--- config.mk ---
export PLATFORM = ihp-sg13g2
export DESIGN_NAME = cpu_mc
export DESIGN_NICKNAME = d
export VERILOG_FILES = /design/src/rtl/cpu_mc.sv
export SDC_FILE = /design/constraint.sdc
export NUM_CORES = 1
export LEC_CHECK = 0
export BUFFER_PORTS_ARGS = -buffer_cell sg13g2_buf_4
export CAP_MARGIN = 15
export CORE_ASPECT_RATIO = 1.4
export CORE_UTILIZATION = 50
export CTS_CLUSTER_DIAMETER = 30
export CTS_CLUSTER_SIZE = 5
export DETAILED_ROUTE_END_ITERATION = 10
export GPL_ROUTABILITY_DRIVEN = 0
export HOLD_SLACK_MARGIN = 0.12
export PLACE_DENSITY = 0.76
export SYNTH_ARGS = -nofsm -noshare
export SYNTH_HDL_FRONTEND = slang
export SYNTH_SLANG_ARGS = --single-unit
--- constraint.sdc ---
create_clock -name clk -period 4.3 [get_ports clk]
set_input_delay 0.215 -clock clk [delete_from_list [all_inputs] [get_ports clk]]
set_output_delay 0.215 -clock clk [all_outputs]
set_load 0.005 [all_outputs]
--- src/rtl/cpu_mc.sv ---
// Multi-cycle Hack CPU: 2 cycles per A/C instruction, +1 per M read or write at zero-wait memory.
// Each req holds with stable addr/wdata until its ack; HALT on jump-to-self until reset.
module cpu_mc #(
  parameter int WIDTH      = 16,
  parameter int ADDR_WIDTH = 15,
  parameter int RESET_PC   = 0
) (
  input  logic                  clk,
  input  logic                  reset,
  output logic                  imem_req,
  output logic [ADDR_WIDTH-1:0] imem_addr,
  input  logic                  imem_ack,
  input  logic [15:0]           imem_data,
  output logic                  dmem_rd_req,
  output logic                  dmem_wr_req,
  output logic [ADDR_WIDTH-1:0] dmem_addr,
  output logic [WIDTH-1:0]      dmem_wdata,
  input  logic [WIDTH-1:0]      dmem_rdata,
  input  logic                  dmem_ack,
  output logic [ADDR_WIDTH-1:0] pc,
  output logic                  halted
);

  localparam logic [2:0] S_FETCH  = 3'd0;
  localparam logic [2:0] S_EXEC   = 3'd1;
  localparam logic [2:0] S_MEM_RD = 3'd2;
  localparam logic [2:0] S_MEM_WR = 3'd3;
  localparam logic [2:0] S_HALT   = 3'd4;

  logic [2:0]            state;
  logic [15:0]           ir;
  logic [WIDTH-1:0]      a_reg;
  logic [WIDTH-1:0]      d_reg;
  logic [WIDTH-1:0]      wdata_r;

  logic                  is_c;
  logic                  a_bit;
  logic                  dest_a;
  logic                  dest_d;
  logic                  dest_m;
  logic [2:0]            jmp;
  logic [WIDTH-1:0]      y_op;
  logic [WIDTH-1:0]      x1, x2, y1, y2, fout;
  logic [WIDTH-1:0]      alu;
  logic [WIDTH-1:0]      res;
  logic                  zr, ng, take, self_jmp;
  logic                  commit, to_wr;
  logic [ADDR_WIDTH-1:0] pc_inc;

  assign is_c   = ir[15];
  assign a_bit  = ir[12];
  assign dest_a = ir[5];
  assign dest_d = ir[4];
  assign dest_m = ir[3];
  assign jmp    = ir[2:0];
  assign pc_inc = pc + 1'b1;

  always_comb begin
    y_op = (state == S_MEM_RD) ? dmem_rdata : a_reg;
    x1   = ir[11] ? '0 : d_reg;
    x2   = ir[10] ? ~x1 : x1;
    y1   = ir[9] ? '0 : y_op;
    y2   = ir[8] ? ~y1 : y1;
    fout = ir[7] ? (x2 + y2) : (x2 & y2);
    alu  = ir[6] ? ~fout : fout;
  end

  // In MEM_WR the result was computed earlier and lives in wdata_r.
  always_comb begin
    res      = (state == S_MEM_WR) ? wdata_r : alu;
    zr       = (res == '0);
    ng       = res[WIDTH-1];
    take     = (jmp[2] & ng) | (jmp[1] & zr) | (jmp[0] & ~ng & ~zr);
    self_jmp = (jmp == 3'b111) && (a_reg[ADDR_WIDTH-1:0] == pc);
    commit   = ((state == S_EXEC) && is_c && !a_bit && !dest_m) ||
               ((state == S_MEM_RD) && dmem_ack && !dest_m) ||
               ((state == S_MEM_WR) && dmem_ack);
    to_wr    = (((state == S_EXEC) && is_c && !a_bit) ||
                ((state == S_MEM_RD) && dmem_ack)) && dest_m;
  end

  always_ff @(posedge clk) begin
    if (reset) begin
      state   <= S_FETCH;
      ir      <= '0;
      a_reg   <= '0;
      d_reg   <= '0;
      wdata_r <= '0;
      pc      <= ADDR_WIDTH'(RESET_PC);
    end else begin
      case (state)
        S_FETCH: begin
          if (imem_ack) begin
            ir    <= imem_data;
            state <= S_EXEC;
          end
        end
        S_EXEC: begin
          if (!is_c) begin
            a_reg <= {{(WIDTH-15){1'b0}}, ir[14:0]};
            pc    <= pc_inc;
            state <= S_FETCH;
          end else if (a_bit) begin
            state <= S_MEM_RD;
          end
        end
        default: ;
      endcase
      if (to_wr) begin
        wdata_r <= alu;
        state   <= S_MEM_WR;
      end
      // A, D and pc all update on one edge so the old A feeds both address and target.
      if (commit) begin
        if (dest_d) d_reg <= res;
        if (dest_a) a_reg <= res;
        pc    <= take ? a_reg[ADDR_WIDTH-1:0] : pc_inc;
        state <= self_jmp ? S_HALT : S_FETCH;
      end
    end
  end

  assign imem_req    = !reset && (state == S_FETCH);
  assign imem_addr   = pc;
  assign dmem_rd_req = !reset && (state == S_MEM_RD);
  assign dmem_wr_req = !reset && (state == S_MEM_WR);
  assign dmem_addr   = a_reg[ADDR_WIDTH-1:0];
  assign dmem_wdata  = wdata_r;
  assign halted      = (state == S_HALT);

endmodule

--- ihp-sg13g2_excerpts/config.mk ---
# Some lines of ihp-sg13g2/config.mk
# The design's config.mk overrides what is set with ?=.
export DONT_USE_CELLS += \
sg13g2_lgcp_1 \
sg13g2_sighold \
sg13g2_slgcp_1 \
sg13g2_dfrbp_2
export CORE_MARGIN ?= 17.5
export PLACE_DENSITY ?= 0.65
export MIN_ROUTING_LAYER    ?= Metal2
export MAX_ROUTING_LAYER    ?= Metal5
--- ihp-sg13g2_excerpts/tech.lef ---
# Some lines of ihp-sg13g2/lef/sg13g2_tech.lef
LAYER Metal2
  TYPE ROUTING ;
  DIRECTION VERTICAL ;
  PITCH 0.48 ;
  WIDTH 0.20 ;
END Metal2
LAYER Metal3
  TYPE ROUTING ;
  DIRECTION HORIZONTAL ;
  PITCH 0.42 ;
  WIDTH 0.20 ;
END Metal3
LAYER Metal4
  TYPE ROUTING ;
  DIRECTION VERTICAL ;
  PITCH 0.48 ;
  WIDTH 0.20 ;
END Metal4
LAYER Metal5
  TYPE ROUTING ;
  DIRECTION HORIZONTAL ;
  PITCH 0.42 ;
  WIDTH 0.20 ;
END Metal5
# Some lines of ihp-sg13g2/lef/sg13g2_stdcell.lef
SITE CoreSite
  CLASS CORE ;
  SIZE 0.48 BY 3.78 ;
END CoreSite
--- ihp-sg13g2_excerpts/setRC.tcl ---
# Some lines of ihp-sg13g2/setRC.tcl
# Resistance in kohm and capacitance in pF, per um of wire. Final timing uses extracted values instead.
set_layer_rc -layer Metal2 -resistance 2.53519E-03 -capacitance 1.69121E-04
set_layer_rc -layer Metal3 -resistance 1.54329E-03 -capacitance 1.82832E-04
set_layer_rc -layer Metal4 -resistance 6.31424E-04 -capacitance 1.66454E-04
set_layer_rc -layer Metal5 -resistance 6.84051E-04 -capacitance 8.57431E-05
set_wire_rc -signal -resistance 2.07259E-03 -capacitance 1.73072E-04
set_wire_rc -clock -resistance 2.48603E-03 -capacitance 1.44812E-04
--- ihp-sg13g2_excerpts/cells.lib ---
/* Excerpt of the cell library that the flow read, with its values unchanged. It holds, for a
   selection of cell families, the type with the most total area after synthesis (run 1). Some cells
   of the worst setup path after layout (run 1) are included. Delay tables are given for some arcs
   of that path, cut to the rows and columns near its slews and loads. Where several tables fit an
   arc's edges, the slowest sets its delay; tables that set no delay on this path are left out. The
   other tables are samples, cut to their first index points. Other cells, attributes and tables are
   omitted. */
/* ihp-sg13g2/lib/sg13g2_stdcell_typ_1p20V_25C.lib */
library (sg13g2_stdcell_typ_1p20V_25C) {
  delay_model : table_lookup;
  capacitive_load_unit (1,pf);
  leakage_power_unit : "1pW";
  time_unit : "1ns";
  voltage_unit : "1V";
  input_threshold_pct_fall : 50;
  input_threshold_pct_rise : 50;
  nom_temperature : 25;
  nom_voltage : 1.2;
  output_threshold_pct_fall : 50;
  output_threshold_pct_rise : 50;
  slew_lower_threshold_pct_fall : 20;
  slew_lower_threshold_pct_rise : 20;
  slew_upper_threshold_pct_fall : 80;
  slew_upper_threshold_pct_rise : 80;
  operating_conditions (sg13g2_stdcell_typ_1p20V_25C) {
    process : 1;
    temperature : 25;
    voltage : 1.2;
  }
  lu_table_template (TIMING_DELAY_7x7ds1) {
    variable_1 : input_net_transition;
    variable_2 : total_output_net_capacitance;
  }
  power_lut_template (passive_POWER_7x1ds1) {
    variable_1 : input_transition_time;
  }
  cell (sg13g2_a221oi_1) {
    area : 14.5152;
    pin (Y) {
      direction : "output";
      function : "!((A1*A2)+(B1*B2)+C1)";
      max_capacitance : 0.3;
      timing () {
        related_pin : "A1";
        timing_sense : negative_unate;
        timing_type : combinational;
        when : "(A2 * B1 * !B2 * !C1)";
        cell_rise (TIMING_DELAY_7x7ds1) {
          index_1 ("0.174, 0.3294");
          index_2 ("0.001, 0.0234");
          values ( \
            "0.154811, 0.360753", \
            "0.183059, 0.401952" \
          );
        }
      }
    }
    pin (A1) {
      direction : "input";
      capacitance : 0.00296655;
    }
    pin (A2) {
      direction : "input";
      capacitance : 0.00300247;
    }
    pin (B1) {
      direction : "input";
      capacitance : 0.00292453;
    }
    pin (B2) {
      direction : "input";
      capacitance : 0.00302059;
    }
    pin (C1) {
      direction : "input";
      capacitance : 0.0028559;
    }
  }
  cell (sg13g2_buf_1) {
    area : 7.2576;
    pin (X) {
      direction : "output";
      function : "A";
      max_capacitance : 0.3;
      timing () {
        related_pin : "A";
        timing_sense : positive_unate;
        timing_type : combinational;
        cell_fall (TIMING_DELAY_7x7ds1) {
          index_1 ("0.0186, 0.0966");
          index_2 ("0.0234, 0.039");
          values ( \
            "0.107891, 0.142774", \
            "0.142136, 0.177085" \
          );
        }
      }
    }
    pin (A) {
      direction : "input";
      capacitance : 0.00226339;
    }
  }
  cell (sg13g2_dfrbpq_1) {
    area : 48.9888;
    cell_leakage_power : 510.516;
    pin (Q) {
      direction : "output";
      function : "IQ";
      max_capacitance : 0.3;
    }
    pin (CLK) {
      direction : "input";
      capacitance : 0.00276968;
      internal_power () {
        rise_power (passive_POWER_7x1ds1) {
          index_1 ("0.0186, 0.0966, 0.174");
          values ( \
            "0.0110468, 0.0106605, 0.0106869" \
          );
        }
      }
    }
    pin (D) {
      direction : "input";
      capacitance : 0.00141962;
    }
    pin (RESET_B) {
      direction : "input";
      capacitance : 0.00508666;
    }
    ff (IQ,IQN) {
      clear : "RESET_B'";
      clocked_on : "CLK";
      next_state : "D";
    }
  }
  cell (sg13g2_nand2_1) {
    area : 7.2576;
    cell_leakage_power : 81.2456;
    pin (Y) {
      direction : "output";
      function : "!(A*B)";
      max_capacitance : 0.3;
    }
    pin (A) {
      direction : "input";
      capacitance : 0.00288593;
    }
    pin (B) {
      direction : "input";
      capacitance : 0.00297812;
    }
  }
  cell (sg13g2_nor2_1) {
    area : 7.2576;
    cell_leakage_power : 82.9235;
    pin (Y) {
      direction : "output";
      function : "!(A+B)";
      max_capacitance : 0.3;
    }
    pin (A) {
      direction : "input";
      capacitance : 0.00304068;
    }
    pin (B) {
      direction : "input";
      capacitance : 0.00291906;
    }
  }
  cell (sg13g2_nor3_1) {
    area : 9.072;
    pin (Y) {
      direction : "output";
      function : "!(A+B+C)";
      max_capacitance : 0.3;
      timing () {
        related_pin : "C";
        timing_sense : negative_unate;
        timing_type : combinational;
        cell_fall (TIMING_DELAY_7x7ds1) {
          index_1 ("0.0966, 0.174, 0.3294");
          index_2 ("0.001, 0.0234, 0.039");
          values ( \
            "0.0474234, 0.119443, 0.155677", \
            "0.0598103, 0.153787, 0.196343", \
            "0.0751983, 0.2049, 0.259877" \
          );
        }
      }
    }
    pin (A) {
      direction : "input";
      capacitance : 0.00301098;
    }
    pin (B) {
      direction : "input";
      capacitance : 0.00302226;
    }
    pin (C) {
      direction : "input";
      capacitance : 0.00289876;
    }
  }
  cell (sg13g2_o21ai_1) {
    area : 9.072;
    pin (Y) {
      direction : "output";
      function : "!((A1+A2)*B1)";
      max_capacitance : 0.3;
      timing () {
        related_pin : "A1";
        timing_sense : negative_unate;
        timing_type : combinational;
        cell_rise (TIMING_DELAY_7x7ds1) {
          index_1 ("0.0186, 0.0966");
          index_2 ("0.001, 0.0234");
          values ( \
            "0.0668415, 0.223627", \
            "0.0953483, 0.256032" \
          );
        }
      }
    }
    pin (A1) {
      direction : "input";
      capacitance : 0.00337155;
    }
    pin (A2) {
      direction : "input";
      capacitance : 0.0033406;
    }
    pin (B1) {
      direction : "input";
      capacitance : 0.00320963;
    }
  }
  cell (sg13g2_or2_1) {
    area : 9.072;
    pin (X) {
      direction : "output";
      function : "(A+B)";
      max_capacitance : 0.3;
      timing () {
        related_pin : "B";
        timing_sense : positive_unate;
        timing_type : combinational;
        cell_rise (TIMING_DELAY_7x7ds1) {
          index_1 ("0.0966, 0.174, 0.3294");
          index_2 ("0.001, 0.0234");
          values ( \
            "0.0863646, 0.152687", \
            "0.107793, 0.174958", \
            "0.137422, 0.208057" \
          );
        }
      }
    }
    pin (A) {
      direction : "input";
      capacitance : 0.00246875;
    }
    pin (B) {
      direction : "input";
      capacitance : 0.00229712;
    }
  }
  cell (sg13g2_xnor2_1) {
    area : 14.5152;
    cell_leakage_power : 194.767;
    pin (Y) {
      direction : "output";
      function : "!(A^B)";
      max_capacitance : 0.3;
      timing () {
        related_pin : "A";
        timing_sense : non_unate;
        timing_type : combinational;
        cell_fall (TIMING_DELAY_7x7ds1) {
          index_1 ("0.0186, 0.0966, 0.174");
          index_2 ("0.001, 0.0234");
          values ( \
            "0.0484446, 0.143705", \
            "0.0771565, 0.180533", \
            "0.0959418, 0.212407" \
          );
        }
      }
    }
    pin (A) {
      direction : "input";
      capacitance : 0.00562179;
    }
    pin (B) {
      direction : "input";
      capacitance : 0.00508831;
    }
  }
}
# After elaboration in Yosys (flattened, before gate mapping)
# Cells that the tools add are included.
[totals]
output_inout_bits = 65
ff_bits = 82
[op_classes]
add_sub_neg = 2
n_reduce_logical = 25
bitwise_logic = 12
muxes = 23
eq_ne = 9
[ops]
columns = ["operator", "n"]
rows = [
  ["2-to-1 mux 16 bit", 12],
  ["2-to-1 mux 15 bit", 4],
  ["inverter 16 bit", 3],
  ["2-to-1 mux 3 bit", 6],
  ["adder 16 bit", 1],
  ["bitwise AND 16 bit", 1],
  ["logical NOT 16 bit", 1],
  ["adder 15 x 1 -> 15 bit (second input constant)", 1],
  ["== test 15 bit", 1],
  ["logical AND 1 bit", 11],
  ["== test 3 x 2 -> 1 bit (second input constant)", 2],
  ["== test 3 bit (second input constant)", 2],
  ["case mux 3 bit (2 select lines)", 1],
  ["AND reduction 2 bit", 3],
  ["!= test 5 bit (second input constant)", 1],
  ["bitwise AND 1 bit", 4],
  ["!= test 4 bit (second input constant)", 1],
  ["nonzero test 4 bit", 1],
  ["== test 3 x 1 -> 1 bit (second input constant)", 1],
  ["logical NOT 1 bit", 3],
  ["logical NOT 3 bit", 1],
  ["logical OR 1 bit", 3],
  ["AND reduction 3 bit", 1],
  ["!= test 2 x 1 -> 1 bit (second input constant)", 1],
  ["3 further kinds", 5],
]

# Depth between registers and ports, before layout
# Gate-level depths: netlist (run 1).
[depth]
ltp_word = 16
ltp_mapped = 25
mapped_depth_nobuf = 16

# Least setup slack after synthesis (run 1)
# OpenSTA, ideal clock, no wires.
[synth_path]
path_kind = "reg-to-reg"
start = "reg state[1]"
end = "reg pc[3] (netlist: imem_addr[3])"
slack_ns = 1.347
stages_incl_launch_ff = 24
arrival_time_ns = 2.832
path_buffers = 7
period_less_slack_ns = 2.953
cell_sequence = "dfrbpq_1 > buf_8 > nor2b_2 > buf_8 > nand4_1 > a221oi_1 > a221oi_1 > o21ai_1 > buf_8 > nand3_1 > buf_4 > a221oi_1 > buf_4 > nand2b_2 > xnor2_1 > o21ai_1 > mux2_1 > a221oi_1 > and4_1 > mux2_2 > buf_8 > buf_16 > a22oi_1 > nand3b_1"
[synth_between]
elab_chain_cells = 16
word_cells_on_any_way = 35
classes_between = "add/sub: 1; eq/ne: 4; mux: 8; bitwise: 11; reduce/logical: 11"
[synth_rtl]
columns = ["element", "line", "text"]
rows = [
  ["start, declared", "30", "logic [2:0] state;"],
  ["start signal, assigned", "118", "state <= self_jmp ? S_HALT : S_FETCH;"],
  ["== test 3 x 2 -> 1 bit", "59, 76", ""],
  ["2-to-1 mux 16 bit", "59", "y_op = (state == S_MEM_RD) ? dmem_rdata : a_reg;"],
  ["2-to-1 mux 16 bit", "62", "y1 = ir[9] ? '0 : y_op;"],
  ["inverter 16 bit", "63", "y2 = ir[8] ? ~y1 : y1;"],
  ["2-to-1 mux 16 bit", "63", ""],
  ["adder 16 bit / bitwise AND 16 bit (equally long branches)", "64", "fout = ir[7] ? (x2 + y2) : (x2 & y2);"],
  ["2-to-1 mux 16 bit", "64", ""],
  ["inverter 16 bit", "65", "alu = ir[6] ? ~fout : fout;"],
  ["2-to-1 mux 16 bit", "65", ""],
  ["2-to-1 mux 16 bit", "70", "res = (state == S_MEM_WR) ? wdata_r : alu;"],
  ["logical NOT 16 bit / inverter 1 bit (equally long branches)", "71, 73", ""],
  ["bitwise AND 1 bit / inverter 1 bit (equally long branches)", "73", "take = (jmp[2] & ng) | (jmp[1] & zr) | (jmp[0] & ~ng & ~zr);"],
  ["OR 1 bit / bitwise AND 1 bit (equally long branches)", "73", ""],
  ["OR 1 bit", "73", ""],
  ["2-to-1 mux 15 bit", "117", "pc <= take ? a_reg[ADDR_WIDTH-1:0] : pc_inc;"],
  ["2-to-1 mux 15 bit", "114", "if (commit) begin"],
  ["end signal, assigned", "89", "pc <= ADDR_WIDTH'(RESET_PC);"],
  ["end signal, assigned", "101", "pc <= pc_inc;"],
  ["end signal, assigned", "117", ""],
  ["end, declared", "20", "output logic [ADDR_WIDTH-1:0] pc,"],
]
# Parallel ways exist; a longest one is shown, timed or not.
# A chain may end at the register's enable or synchronous reset.

# Worst setup path after layout (run 1)
[layout_path]
start = "reg state[1]"
end = "reg pc[4] (netlist: imem_addr[4])"
# The elaborated chain is that of the path after synthesis.

# Cells and area after synthesis (run 1), for the excerpt's cell types
[synth_cell_usage]
columns = ["cell_type", "n", "area_um2"]
rows = [
  ["dfrbpq_1", 82, 4017.1],
  ["nand2_1", 154, 1117.7],
  ["nor2_1", 114, 827.4],
  ["xnor2_1", 57, 827.4],
  ["buf_1", 96, 696.7],
  ["o21ai_1", 59, 535.2],
  ["nor3_1", 51, 462.7],
  ["a221oi_1", 24, 348.4],
  ["or2_1", 14, 127.0],
  ["types not in the excerpt (33)", 519, 5874.2],
  ["total", 1170, 14833.7],
]

# Worst setup path after layout (run 1), arc by arc
# With extracted wires. A load is pins plus wire; the timer also models wire resistance, so a delay can differ from the table's value at that load.
[layout_path_start]
path_kind = "reg-to-reg"
launch_clk_at_ns = 0.2913
[layout_arcs]
columns = ["cell_type", "pins", "edges", "input_wire_delay_ns", "in_slew_ns", "fanout", "output_load_pF", "cell_delay_ns", "t_out_ns"]
rows = [
  ["dfrbpq_1", "CLK -> Q", "rise -> rise", 0.0000, 0.0280, 7, 0.0280, 0.2389, 0.5302],
  ["nor2b_2", "B_N -> Y", "rise -> rise", 0.0002, 0.1194, 6, 0.0396, 0.2378, 0.7682],
  ["buf_1", "A -> X", "rise -> rise", 0.0016, 0.1825, 7, 0.0286, 0.1869, 0.9567],
  ["buf_1", "A -> X", "rise -> rise", 0.0001, 0.1230, 7, 0.0299, 0.1746, 1.1314],
  ["and4_1", "D -> X", "rise -> rise", 0.0002, 0.1280, 5, 0.0222, 0.2547, 1.3863],
  ["nor3_1", "C -> Y", "rise -> fall", 0.0003, 0.1147, 1, 0.0037, 0.0596, 1.4463],
  ["nor4_1", "D -> Y", "fall -> rise", 0.0000, 0.0637, 2, 0.0090, 0.1814, 1.6277],
  ["or2_1", "B -> X", "rise -> rise", 0.0001, 0.2062, 3, 0.0105, 0.1427, 1.7706],
  ["nand3_1", "A -> Y", "rise -> fall", 0.0001, 0.0557, 5, 0.0235, 0.1981, 1.9687],
  ["a221oi_1", "A1 -> Y", "fall -> rise", 0.0004, 0.2289, 1, 0.0071, 0.2222, 2.1914],
  ["buf_1", "A -> X", "rise -> rise", 0.0001, 0.1541, 7, 0.0275, 0.1764, 2.3679],
  ["nand2b_2", "A_N -> Y", "rise -> rise", 0.0004, 0.1186, 3, 0.0165, 0.1383, 2.5066],
  ["xnor2_1", "A -> Y", "rise -> fall", 0.0001, 0.0590, 1, 0.0044, 0.0782, 2.5849],
  ["o21ai_1", "A1 -> Y", "fall -> rise", 0.0000, 0.0628, 2, 0.0135, 0.1720, 2.7569],
  ["mux2_1", "S -> X", "rise -> fall", 0.0001, 0.1661, 1, 0.0042, 0.2007, 2.9576],
  ["a221oi_1", "A2 -> Y", "fall -> rise", 0.0000, 0.0393, 1, 0.0041, 0.1544, 3.1120],
  ["and4_1", "D -> X", "rise -> rise", 0.0000, 0.1236, 1, 0.0150, 0.2267, 3.3387],
  ["mux2_2", "S -> X", "rise -> fall", 0.0003, 0.0845, 6, 0.0226, 0.2252, 3.5643],
  ["buf_1", "A -> X", "fall -> fall", 0.0002, 0.0654, 6, 0.0276, 0.1374, 3.7020],
  ["buf_1", "A -> X", "fall -> fall", 0.0008, 0.0918, 8, 0.0337, 0.1628, 3.8656],
  ["a22oi_1", "A1 -> Y", "fall -> rise", 0.0004, 0.1101, 1, 0.0039, 0.1026, 3.9686],
  ["nand3b_1", "A_N -> Y", "rise -> rise", 0.0000, 0.0744, 1, 0.0018, 0.0812, 4.0498],
]
[layout_capture]
arrival_time_ns = 4.0499
required_time_ns = 4.4753
slack_ns = 0.4254

==> summary.txt, run 1 <==
Status
  • Status: finished, violations left
  • Failing checks: fanout limit

Critical path
  • Reg2Reg Setup Slack: 0.43 ns
  • Critical Path Most Common Cell: buf_1
  • Critical path capture point type: register
  • CP Buf/Inv Count: 5
  • FF-to-FF Start: state[1]
  • CP arrival: between 4 and 5 ns
  • Critical Path, Cell by Cell: nor2b_2 -> buf_1 -> buf_1 -> and4_1 -> nor3_1 -> nor4_1 -> or2_1 -> nand3_1 -> a221oi_1 -> buf_1 -> nand2b_2 -> xnor2_1 -> o21ai_1 -> mux2_1 -> a221oi_1 -> and4_1 -> mux2_2 -> buf_1 -> buf_1 -> a22oi_1 -> nand3b_1
  • Critical path peak fanout: 8
  • CP startpoint kind: register
  • WS Path Type: register to register
  • Worst EP required: 4.48 ns
  • CP max stage delay: 0.25 ns
  • Slowest CP cell: and4_1
  • Worst path top cell family by delay: simple AND/OR/NAND/NOR gates
  • CP startpoint: state[1]

GRT
  • Grt ovf: 0
  • Gr usage total: 11.4%
  • Largest net degree at the start of global routing: 17
  • Vias in the first global route: just over 8000
  • First-pass GRT wire length: around 57 mm
  • Initial antenna violation count: 0

Logic synthesis
  • Largest family of logic cells by synthesized area: simple AND/OR/NAND/NOR gates
  • Simple-Gate Fraction of Synth Area: between 30% and 40%
  • Syn_area_per_cell: between 10 and 15 um^2
  • Mux contribution to synthesized area: approximately 3.6%
  • Register area share after synthesis: 27.1%
  • Mapped Cells: 1170
  • Yosys reg bits: 82
  • Synth cell types: 42
  • XOR/XNOR share of the synthesized area: 8.22%
  • Compound-Gate Fraction of Synth Area: 15.1%
  • Synth Warn #: 1
  • Synthesized area: between 0.01 and 0.015 mm^2

Routing
  • Wire length on Metal2: slightly below 20 mm
  • Antenna viol nets, final: 0
  • Vias: just under 9000
  • Metal4 WL: about 3.6 mm
  • Post-Route WL: 37.2 mm
  • Drc violations: 0
  • Routed length per instance: 27.2 um
  • DRT Pass-1 Iters: 5
  • WL Metal3: 14.3 mm
  • Top Metal Used: Metal5
  • Vias/cell: 6.53
  • DR iter-0 viols: 797

Power and ir drop
  • Pwr Density: 132 mW/mm^2
  • Total power: 2.29 mW
  • Leak: between 800 and 900 nW
  • VDD IR max: ~3 mV

Floorplanning
  • Core Rows: 53
  • Die area: 0.0431 mm^2
  • Tap Cells: 0
  • Core ar.: 0.0290 mm^2
  • Initial core utilization: between 50 and 60%
  • DIE WIDTH: 181 um
  • I/O pin count: between 100 and 150
  • Die Y: 239 um

Layout
  • Final #Nets: between 1000 and 1500
  • Commonest cells after routing, fill and taps aside: nand2_1, nor2_1, buf_4
  • Filler cells: 1645
  • Area Overhead vs Synth: 17.0%
  • Post-layout util: around three fifths
  • Final non-filler cell total: between 1000 and 1500
  • Final Cell Area: 0.0174 mm^2
  • Fraction of layout cells with a size suffix above 1: 9.82%
  • Most common cell after layout, fill and taps aside: nand2_1
  • Diode count: 0

Job
  • Total of max-cap violations: 0

Hold path
  • Worst min-delay path category: primary input to register
  • Hold_sp: dmem_ack

Placed design
  • Placed cell area: around 0.016 mm^2
  • DP HPWL: between 20 and 30 mm
  • IO buf count: 100
  • Placed Cells incl. Taps: about 1300
  • Dpl ws: 0.481 ns

STA
  • Max-fanout violation count: 1
  • Fmax: ~260 MHz
  • Final Critical Period: 3.87 ns
  • Period utilization: 90.1%
  • Fin. max-slew vios: 0
  • TNS Setup: 0 ns
  • Skew final: 0.00704 ns
  • Rel. slew slack: 82.6%
  • RSZ-0062 raised after global routing: false
  • Final Hold Viols: 0
  • Final setup vio count: 0
  • Worst Setup Slack, final: around 0.43 ns
  • Worst Tran Pin Value: 0.437 ns
  • Hold Worst Slack: 0.193 ns

Clocking
  • Clock transition at the registers of the reported paths: ~0.03 ns
  • Clock net sink count: 82
  • Clk Latency, worst-skew pair: 0.30 ns
  • CTS root buffer: buf_8
  • Post-CTS Setup Bufs: 0
  • H-tree levels: 4
  • CTS buffer count: 17
  • TritonCTS clock tree: built
  • Clk buf depth: 2
final timing paths:
kind / end / cells after the start
worst min-delay path: state[1] / 4
worst max register to register: imem_addr[4] / 21
worst max-delay path: imem_addr[4] / 21
worst min register to register: ir[13] / 2
report_power, final:
part | switching (mW) | internal, mW
combinational | 0.222 | 0.151
clock | 0.270 | 0.566
sequential | 0.0233 | 1.06
Yosys cell counts (all sizes together):
cell    number  area share (%)
nand2      155             7.6
buf        133             9.0
nor2       115             5.7
a21oi       93             5.8
dfrbpq      82              27
nand3       67             4.1
o21ai       59             3.6
xnor2       57             5.6
nor3        52             3.2
nor2b       44             2.7
nand4       31             2.3
and2        28             1.7
xor2        27             2.6
mux2        25             3.1
a221oi      24             2.3
nand2b      24             1.5
a22oi       22             1.6
inv         22            0.83
nand3b      21             1.8
a21o        20             1.7
or4         17             1.7
nor4        14             1.1
or2         14            0.86
and3         9            0.77
or3          7            0.60
and4         5            0.49
mux4         2            0.51
tiehi        1           0.049
layer usage:
layer	vias up	GRT usage (%)
Metal1	4375	-
Metal2	4047	31.6
Metal3	479	15.2
Metal4	9	1.10
Metal5	-	0
tightest hold or removal path, delay by kind of cell:
family                 cells  cell delay [ns]
buffers and inverters      1             0.08
AO/OA/AOI/OAI              1             0.06
AND/OR/NAND/NOR            2             0.09
area by class of cell:
cell class / count / area [um^2] / share of cell area, %
Inverter: 22 / 123 / 0.711
Tie cell: 82 / 595 / 3.43
Timing Repair Buffer: 216 / 2440 / 14.1
Clock buffer: 17 / 749 / 4.32
Sequential cell: 82 / 4020 / 23.1
Multi-Input combinational cell: 932 / 9350 / 53.9
Clock inverter: 14 / 76.2 / 0.439
kinds of logic (layout without fill, tap and decap cells):
| group | after synthesis | after routing |
|---|---|---|
| AOI/OAI and AO/OA | 218 | 218 |
| xor gates and xnor gates | 84 | 84 |
| and+or+nand+nor | 603 | 603 |
| muxes | 27 | 27 |
| other | 1 | 82 |
| DFF | 82 | 82 |
| buffers and inverters | 155 | 269 |
what timing repair did:
| action | in CTS | in global routing |
|---|---|---|
| hold buffers | 16 | 0 |
| resized for setup | 0 | 0 |
| hold endpoints to repair | 16 | 0 |
(Power assumes the default switching activity.)
==> inputs of run 2 (changes only) <==
--- a/config.mk
+++ b/config.mk
@@ -8,13 +8,13 @@
 export BUFFER_PORTS_ARGS = -buffer_cell sg13g2_buf_4
 export CAP_MARGIN = 15
 export CORE_ASPECT_RATIO = 1.4
-export CORE_UTILIZATION = 50
+export CORE_UTILIZATION = 25
 export CTS_CLUSTER_DIAMETER = 30
 export CTS_CLUSTER_SIZE = 5
 export DETAILED_ROUTE_END_ITERATION = 10
 export GPL_ROUTABILITY_DRIVEN = 0
 export HOLD_SLACK_MARGIN = 0.12
-export PLACE_DENSITY = 0.76
+export PLACE_DENSITY = 0.46
 export SYNTH_ARGS = -nofsm -noshare
 export SYNTH_HDL_FRONTEND = slang
 export SYNTH_SLANG_ARGS = --single-unit
==> run 2 against run 1 <==
  * The flow still finishes with violations (fanout limit)
  * Critical path depth shrank 2
  * Sequential power barely moved
  * Core utilization decreased by 30 points
  * Count of clock-buffer cells in the layout unchanged
  * Total power is 1.9% higher
  * Critical path type unchanged
==> summary.txt, run 2 (synthesized netlist as in run 1, its figures left out) <==
Placed design
  • Placed cell area: 0.0163 mm^2 (about the same)
  • IO buf count: 100 (unchanged)
  • Placed Cells incl. Taps: 1328 (was 1318)
  • DP HPWL: 36.8 mm (was 29.9 mm)
  • Dpl ws: 0.506 ns (was 0.481 ns)

Layout
  • Final #Nets: 1389 (unchanged)
  • Multi-input gate area: 0.00935 mm^2 (unchanged)
  • Area Overhead vs Synth: 16.5% (was 17.0%)
  • Final non-filler cell total: 1365 (unchanged)
  • FF/Latch Area: 0.00402 mm^2 (unchanged)
  • Post-layout util: 29.7% (was 59.8%)
  • Fraction of layout cells with a size suffix above 1: 9.96% (was 9.82%)
  • Commonest cells after routing, fill and taps aside: nand2_1, nor2_1, buf_1 (was nand2_1, nor2_1, buf_4)
  • Filler cells: 4072 (was 1645)
  • Most common cell after layout, fill and taps aside: nand2_1 (unchanged)
  • Diode count: 0 (unchanged)
  • Final Cell Area: 0.0173 mm^2 (was 0.0174 mm^2)

Hold path
  • Hold path endpoint: ir[4] (was state[1])
  • Hold_sp: imem_data[4] (was dmem_ack)
  • Hold Crit Depth: 3 (was 4)
  • Worst min-delay path category: primary input to register (unchanged)

STA
  • Fin. max-slew vios: 0 (unchanged)
  • RSZ-0062 raised after global routing: false (unchanged)
  • Final Critical Period: 3.82 ns (was 3.87 ns)
  • TNS Setup: 0 ns (unchanged)
  • Max-fanout violation count: 1 (unchanged)
  • Hold Worst Slack: 0.161 ns (was 0.193 ns)
  • Skew final: 0.0175 ns (was 0.00704 ns)
  • Final Hold Viols: 0 (unchanged)
  • Worst Tran Pin Value: 0.381 ns (was 0.437 ns)
  • Period utilization: 88.9% (was 90.1%)
  • Worst Setup Slack, final: 0.477 ns (was 0.425 ns)
  • Final setup vio count: 0 (unchanged)
  • Fmax: 262 MHz (was 258 MHz)
  • Rel. slew slack: 84.8% (was 82.6%)

Routing
  • DRT Pass-1 Iters: 4 (was 5)
  • Routed length per instance: 32.6 um (was 27.2 um)
  • Vias/cell: 6.43 (was 6.53)
  • Post-Route WL: 44.6 mm (was 37.2 mm)
  • DR iter-0 viols: 650 (was 797)
  • Drc violations: 0 (unchanged)
  • Vias: 8775 (was 8910)
  • Antenna viol nets, final: 0 (unchanged)

Floorplanning
  • Tap Cells: 0 (unchanged)
  • Core ar.: 0.0582 mm^2 (was 0.0290 mm^2)
  • Initial core utilization: 25.5% (was 51.1%)
  • Die Y: 323 um (was 239 um)
  • Die area: 0.0779 mm^2 (was 0.0431 mm^2)
  • I/O pin count: 101 (unchanged)
  • Core Rows: 75 (was 53)
  • DIE WIDTH: 241 um (was 181 um)

Clocking
  • CTS root buffer: buf_16 (was buf_8)
  • Clock transition at the registers of the reported paths: 0.03 ns (about the same)
  • Post-CTS Setup Bufs: 0 (unchanged)
  • # hold bufs at CTS: 6 (was 16)
  • Clk buf depth: 2 (unchanged)
  • Clock net sink count: 82 (unchanged)
  • Clk Latency, worst-skew pair: 0.23 ns (was 0.30 ns)
  • Post-CTS Resized: 0 (unchanged)
  • CTS buffer count: 17 (unchanged)
  • TritonCTS clock tree: built (unchanged)
  • H-tree levels: 4 (unchanged)

GRT
  • Gr usage total: 7.60% (was 11.4%)
  • Grt ovf: 0 (unchanged)
  • Initial antenna violation count: 0 (unchanged)
  • Vias in the first global route: 8434 (was 8229)
  • Largest net degree at the start of global routing: 17 (unchanged)
  • First-pass GRT wire length: 65.1 mm (was 57.1 mm)

Critical path
  • Reg2Reg Depth: 19 (was 21)
  • CP Buf/Inv Count: 3 (was 5)
  • CP max stage delay: 0.27 ns (was 0.25 ns)
  • Worst EP required: 4.41 ns (was 4.48 ns)
  • WS Path Type: register to register (unchanged)
  • CP startpoint kind: register (unchanged)
  • Reg2Reg Setup Slack: 0.48 ns (was 0.43 ns)
  • R2R Path End: imem_addr[4] (unchanged)
  • FF-to-FF Start: ir[11] (was state[1])
  • Worst path top cell family by delay: simple AND/OR/NAND/NOR gates (unchanged)
  • Critical Path, Cell by Cell: nor2b_1 -> xnor2_1 -> buf_1 -> nand3b_1 -> a221oi_1 -> o21ai_1 -> and3_1 -> o21ai_1 -> buf_1 -> a22oi_1 -> or2_1 -> nor3_1 -> xnor2_1 -> o21ai_1 -> and4_1 -> mux2_2 -> buf_1 -> a22oi_1 -> nand3b_1 (was nor2b_2 -> buf_1 -> buf_1 -> and4_1 -> nor3_1 -> nor4_1 -> or2_1 -> nand3_1 -> a221oi_1 -> buf_1 -> nand2b_2 -> xnor2_1 -> o21ai_1 -> mux2_1 -> a221oi_1 -> and4_1 -> mux2_2 -> buf_1 -> buf_1 -> a22oi_1 -> nand3b_1)
  • Slowest CP cell: dfrbpq_1 (was and4_1)
  • Critical path capture point type: register (unchanged)
  • Critical path peak fanout: 8 (unchanged)
  • CP arrival: 3.94 ns (was 4.05 ns)

Status
  • Status: finished, violations left (unchanged)
  • Failing checks: fanout limit (unchanged)

Power and ir drop
  • VDD IR max: 4.09 mV (was 3.01 mV)
  • Total power: 2.34 mW (was 2.29 mW)
  • Pwr Density: 135 mW/mm^2 (was 132 mW/mm^2)
  • Leak: 2620 nW (was 816 nW)

Job
  • Total of max-cap violations: 0 (unchanged)
[run 2: cell count changes in the layout (fill, tap and decap cells not counted), sizes merged]
| cell | delta |
|---|---|
| buf | +10 |
| dlygate4sd3 | -10 |
[run 2: metal layers]
| layer | part of all wire (%) | routed length, um | vias to the layer above | track usage, % |
|---|---|---|---|---|
| Metal1 | - | - | 4374 | - |
| Metal3 | 39 | 17300 | 286 | 10.3 |
| Metal4 | 5.4 | 2400 | 0 | 0.321 |
| Metal5 | 0 | 0 | - | 0 |
| Metal2 | 56 | 24800 | 4115 | 21.0 |
[run 2: tightest hold or removal path, stage by stage]
cell and delay [ns]:
buf_4 0.06, nand2_1 0.03, a21oi_1 0.05
[run 2: worst max-delay path by stage]
stage	from	end	slack [ns]	depth (start not counted)
floorplan	state[1]	imem_addr[3]	1.35	23
global placement	ir[11]	imem_addr[1]	0.48	19
detailed placement	ir[11]	imem_addr[4]	0.51	19
CTS	state[1]	imem_addr[4]	0.51	20
global route	state[1]	imem_addr[1]	0.14	21
finish	ir[11]	imem_addr[4]	0.48	19
[run 2: final cells by class]
cell class                      instances  area share (%)
Sequential cell                        82            23.2
Clock buffer                           17            4.46
Tie cell                               82            3.44
Multi-Input combinational cell        932            54.1
Inverter                               22           0.714
Timing Repair Buffer                  216            13.6
Clock inverter                         14           0.441
[run 2: where the power goes]
| part | internal, mW | switching, mW |
|---|---|---|
| clock | 0.580 | 0.289 |
| sequential | 1.06 | 0.0258 |
| combinational | 0.147 | 0.232 |
| total | 1.79 | 0.546 |
==> inputs of run 3 (changes only) <==
--- a/config.mk
+++ b/config.mk
@@ -15,6 +15,7 @@
 export GPL_ROUTABILITY_DRIVEN = 0
 export HOLD_SLACK_MARGIN = 0.12
 export PLACE_DENSITY = 0.46
+export REMOVE_ABC_BUFFERS = 1
 export SYNTH_ARGS = -nofsm -noshare
 export SYNTH_HDL_FRONTEND = slang
 export SYNTH_SLANG_ARGS = --single-unit
==> run 3 against run 2 <==
  * The flow still finishes with violations (fanout limit)
  * Count of clock-buffer cells in the layout unchanged
  * Combinational power about the same
  * Worst setup slack improved by 0.028 ns
  * Die area is the same
  * Worst hold slack better by 0.015 ns
  * Via count rose by 0.31%
  * Maximum frequency increased by 0.74%
  * Core utilization grew 0.32 points
==> summary.txt, run 3 (synthesized netlist as in run 1, its figures left out) <==
Status
  • Status: finished, violations left (unchanged)
  • Failing checks: fanout limit (unchanged)

Clocking
  • Clk Latency, worst-skew pair: 0.23 ns (about the same)
  • CTS root buffer: buf_16 (unchanged)
  • Clk buf depth: 2 (unchanged)
  • TritonCTS clock tree: built (unchanged)
  • CTS buffer count: 17 (unchanged)
  • Clock net sink count: 82 (unchanged)
  • Post-CTS Setup Bufs: 0 (unchanged)
  • H-tree levels: 4 (unchanged)
  • Clock transition at the registers of the reported paths: 0.03 ns (about the same)

Floorplanning
  • DIE WIDTH: 241 um (unchanged)
  • Tap Cells: 0 (unchanged)
  • Initial core utilization: 25.5% (unchanged)
  • Die area: 0.0779 mm^2 (unchanged)
  • I/O pin count: 101 (unchanged)
  • Core ar.: 0.0582 mm^2 (unchanged)
  • Die Y: 323 um (unchanged)
  • Core Rows: 75 (unchanged)

GRT
  • Gr usage total: 7.67% (was 7.60%)
  • Largest net degree at the start of global routing: 17 (unchanged)
  • Grt ovf: 0 (unchanged)
  • Initial antenna violation count: 0 (unchanged)
  • First-pass GRT wire length: 65.6 mm (was 65.1 mm)
  • Vias in the first global route: 8410 (was 8434)

STA
  • Worst Tran Pin Value: 0.449 ns (was 0.381 ns)
  • RSZ-0062 raised after global routing: false (unchanged)
  • Final Hold Viols: 0 (unchanged)
  • Final setup vio count: 0 (unchanged)
  • Fin. max-slew vios: 0 (unchanged)
  • Final Critical Period: 3.80 ns (was 3.82 ns)
  • Period utilization: 88.3% (was 88.9%)
  • Fmax: 263 MHz (was 262 MHz)
  • Rel. slew slack: 82.1% (was 84.8%)
  • Max-fanout violation count: 1 (unchanged)
  • Skew final: 0.0110 ns (was 0.0175 ns)
  • TNS Setup: 0 ns (unchanged)

Power and ir drop
  • Leak: 2610 nW (was 2620 nW)
  • VDD IR max: 3.49 mV (was 4.09 mV)
  • Pwr Density: 133 mW/mm^2 (was 135 mW/mm^2)
  • Total power: 2.33 mW (was 2.34 mW)

Routing
  • Routed length per instance: 32.5 um (was 32.6 um)
  • Drc violations: 0 (unchanged)
  • Wire length on Metal2: 25.2 mm (was 24.8 mm)
  • Antenna viol nets, final: 0 (unchanged)
  • Post-Route WL: 44.7 mm (was 44.6 mm)
  • Metal4 WL: 2.35 mm (was 2.40 mm)
  • DRT Pass-1 Iters: 5 (was 4)
  • WL Metal3: 17.2 mm (was 17.3 mm)
  • Vias/cell: 6.40 (was 6.43)
  • Vias: 8802 (was 8775)
  • DR iter-0 viols: 677 (was 650)

Critical path
  • CP startpoint kind: register (unchanged)
  • R2R Path End: imem_addr[7] (was imem_addr[4])
  • CP startpoint: state[1] (was ir[11])
  • Worst EP required: 4.40 ns (was 4.41 ns)
  • WS Path Type: register to register (unchanged)
  • CP arrival: 3.90 ns (was 3.94 ns)
  • Reg2Reg Depth: 20 (was 19)
  • Critical path capture point type: register (unchanged)
  • Critical path peak fanout: 8 (unchanged)
  • Reg2Reg Setup Slack: 0.50 ns (was 0.48 ns)
  • FF-to-FF Start: state[1] (was ir[11])

Placed design
  • DP HPWL: 37.1 mm (was 36.8 mm)
  • IO buf count: 100 (unchanged)

Hold path
  • Hold path endpoint: ir[7] (was ir[4])
  • Worst min-delay path category: primary input to register (unchanged)
  • Hold Crit Depth: 3 (unchanged)
  • Hold_sp: imem_data[7] (was imem_data[4])

Layout
  • Diode count: 0 (unchanged)
  • Area Overhead vs Synth: 17.8% (was 16.5%)
  • Fraction of layout cells with a size suffix above 1: 9.96% (about the same)
  • Commonest cells after routing, fill and taps aside: nand2_1, nor2_1, buf_1 (unchanged)
  • Final #Nets: 1400 (was 1389)
  • Filler cells: 4072 (unchanged)
  • Most common cell after layout, fill and taps aside: nand2_1 (unchanged)

Job
  • Total of max-cap violations: 0 (unchanged)
==> run 3: cell count changes in the layout (fill, tap and decap cells not counted), sizes merged <==
cell / change
dlygate4sd3: +11
==> run 3: timing repair <==
item | 4_1_cts | 5_1_grt
hold buffers | 17 | 0
resized for setup | 0 | 0
hold endpoints to repair | 14 | 0
==> run 3: how the worst max path moves through the flow <==
stage                   end  slack (ns)
2_1_floorplan  imem_addr[1]        0.75
3_3_place_gp   imem_addr[7]        0.57
3_5_place_dp   imem_addr[6]        0.53
4_1_cts        imem_addr[7]        0.52
5_1_grt        imem_addr[4]        0.21
6_report       imem_addr[7]        0.50
==> run 3: power by group <==
part | internal (mW) | switching (mW)
Clock | 0.580 | 0.280
Combinational | 0.155 | 0.227
Sequential | 1.06 | 0.0270
==> run 3: cell type report <==
class                           count  area (um^2)  share of cell area, %
Clock inverter                     14         76.2                  0.436
Timing Repair Buffer              227         2540                   14.5
Inverter                           22          123                  0.706
Sequential cell                    82         4020                   23.0
Tie cell                           82          595                   3.41
Clock buffer                       17          771                   4.41
Multi-Input combinational cell    932         9350                   53.5
==> run 3: per-stage QoR <==
step	area (um^2)	hold WS, ns	util, %	cells	worst slack [ns]
global route	17500	0.136	30.0	1376	0.211
detailed placement	16400	0.293	28.1	1328	0.525
CTS	17500	0.135	30.0	1376	0.519
global placement	16400	0.289	28.1	1328	0.574
finish	17500	0.176	30.0	1376	0.505
floorplan	14100	0.268	-	1118	0.746
==> run 3: metal layers <==
metal	track usage [%]	vias to the layer above	share of wire [%]
Metal5	0	-	0
Metal4	0.135	0	5.3
Metal3	10.2	279	38
Metal2	21.7	4119	56
Metal1	-	4404	-
==> run 3: worst max-delay path: stages, from the launching register on <==
cell,delay (ns)
dfrbpq_1,0.25
nor2b_2,0.24
buf_1,0.17
buf_1,0.18
a21o_1,0.15
a21oi_1,0.10
nor4_1,0.21
or2_1,0.14
nand3_1,0.24
a221oi_1,0.33
buf_1,0.19
nand3b_1,0.10
a22oi_1,0.08
o21ai_1,0.09
mux2_1,0.20
a221oi_1,0.15
and4_1,0.23
mux2_2,0.25
buf_1,0.18
a22oi_1,0.11
nand3b_1,0.08
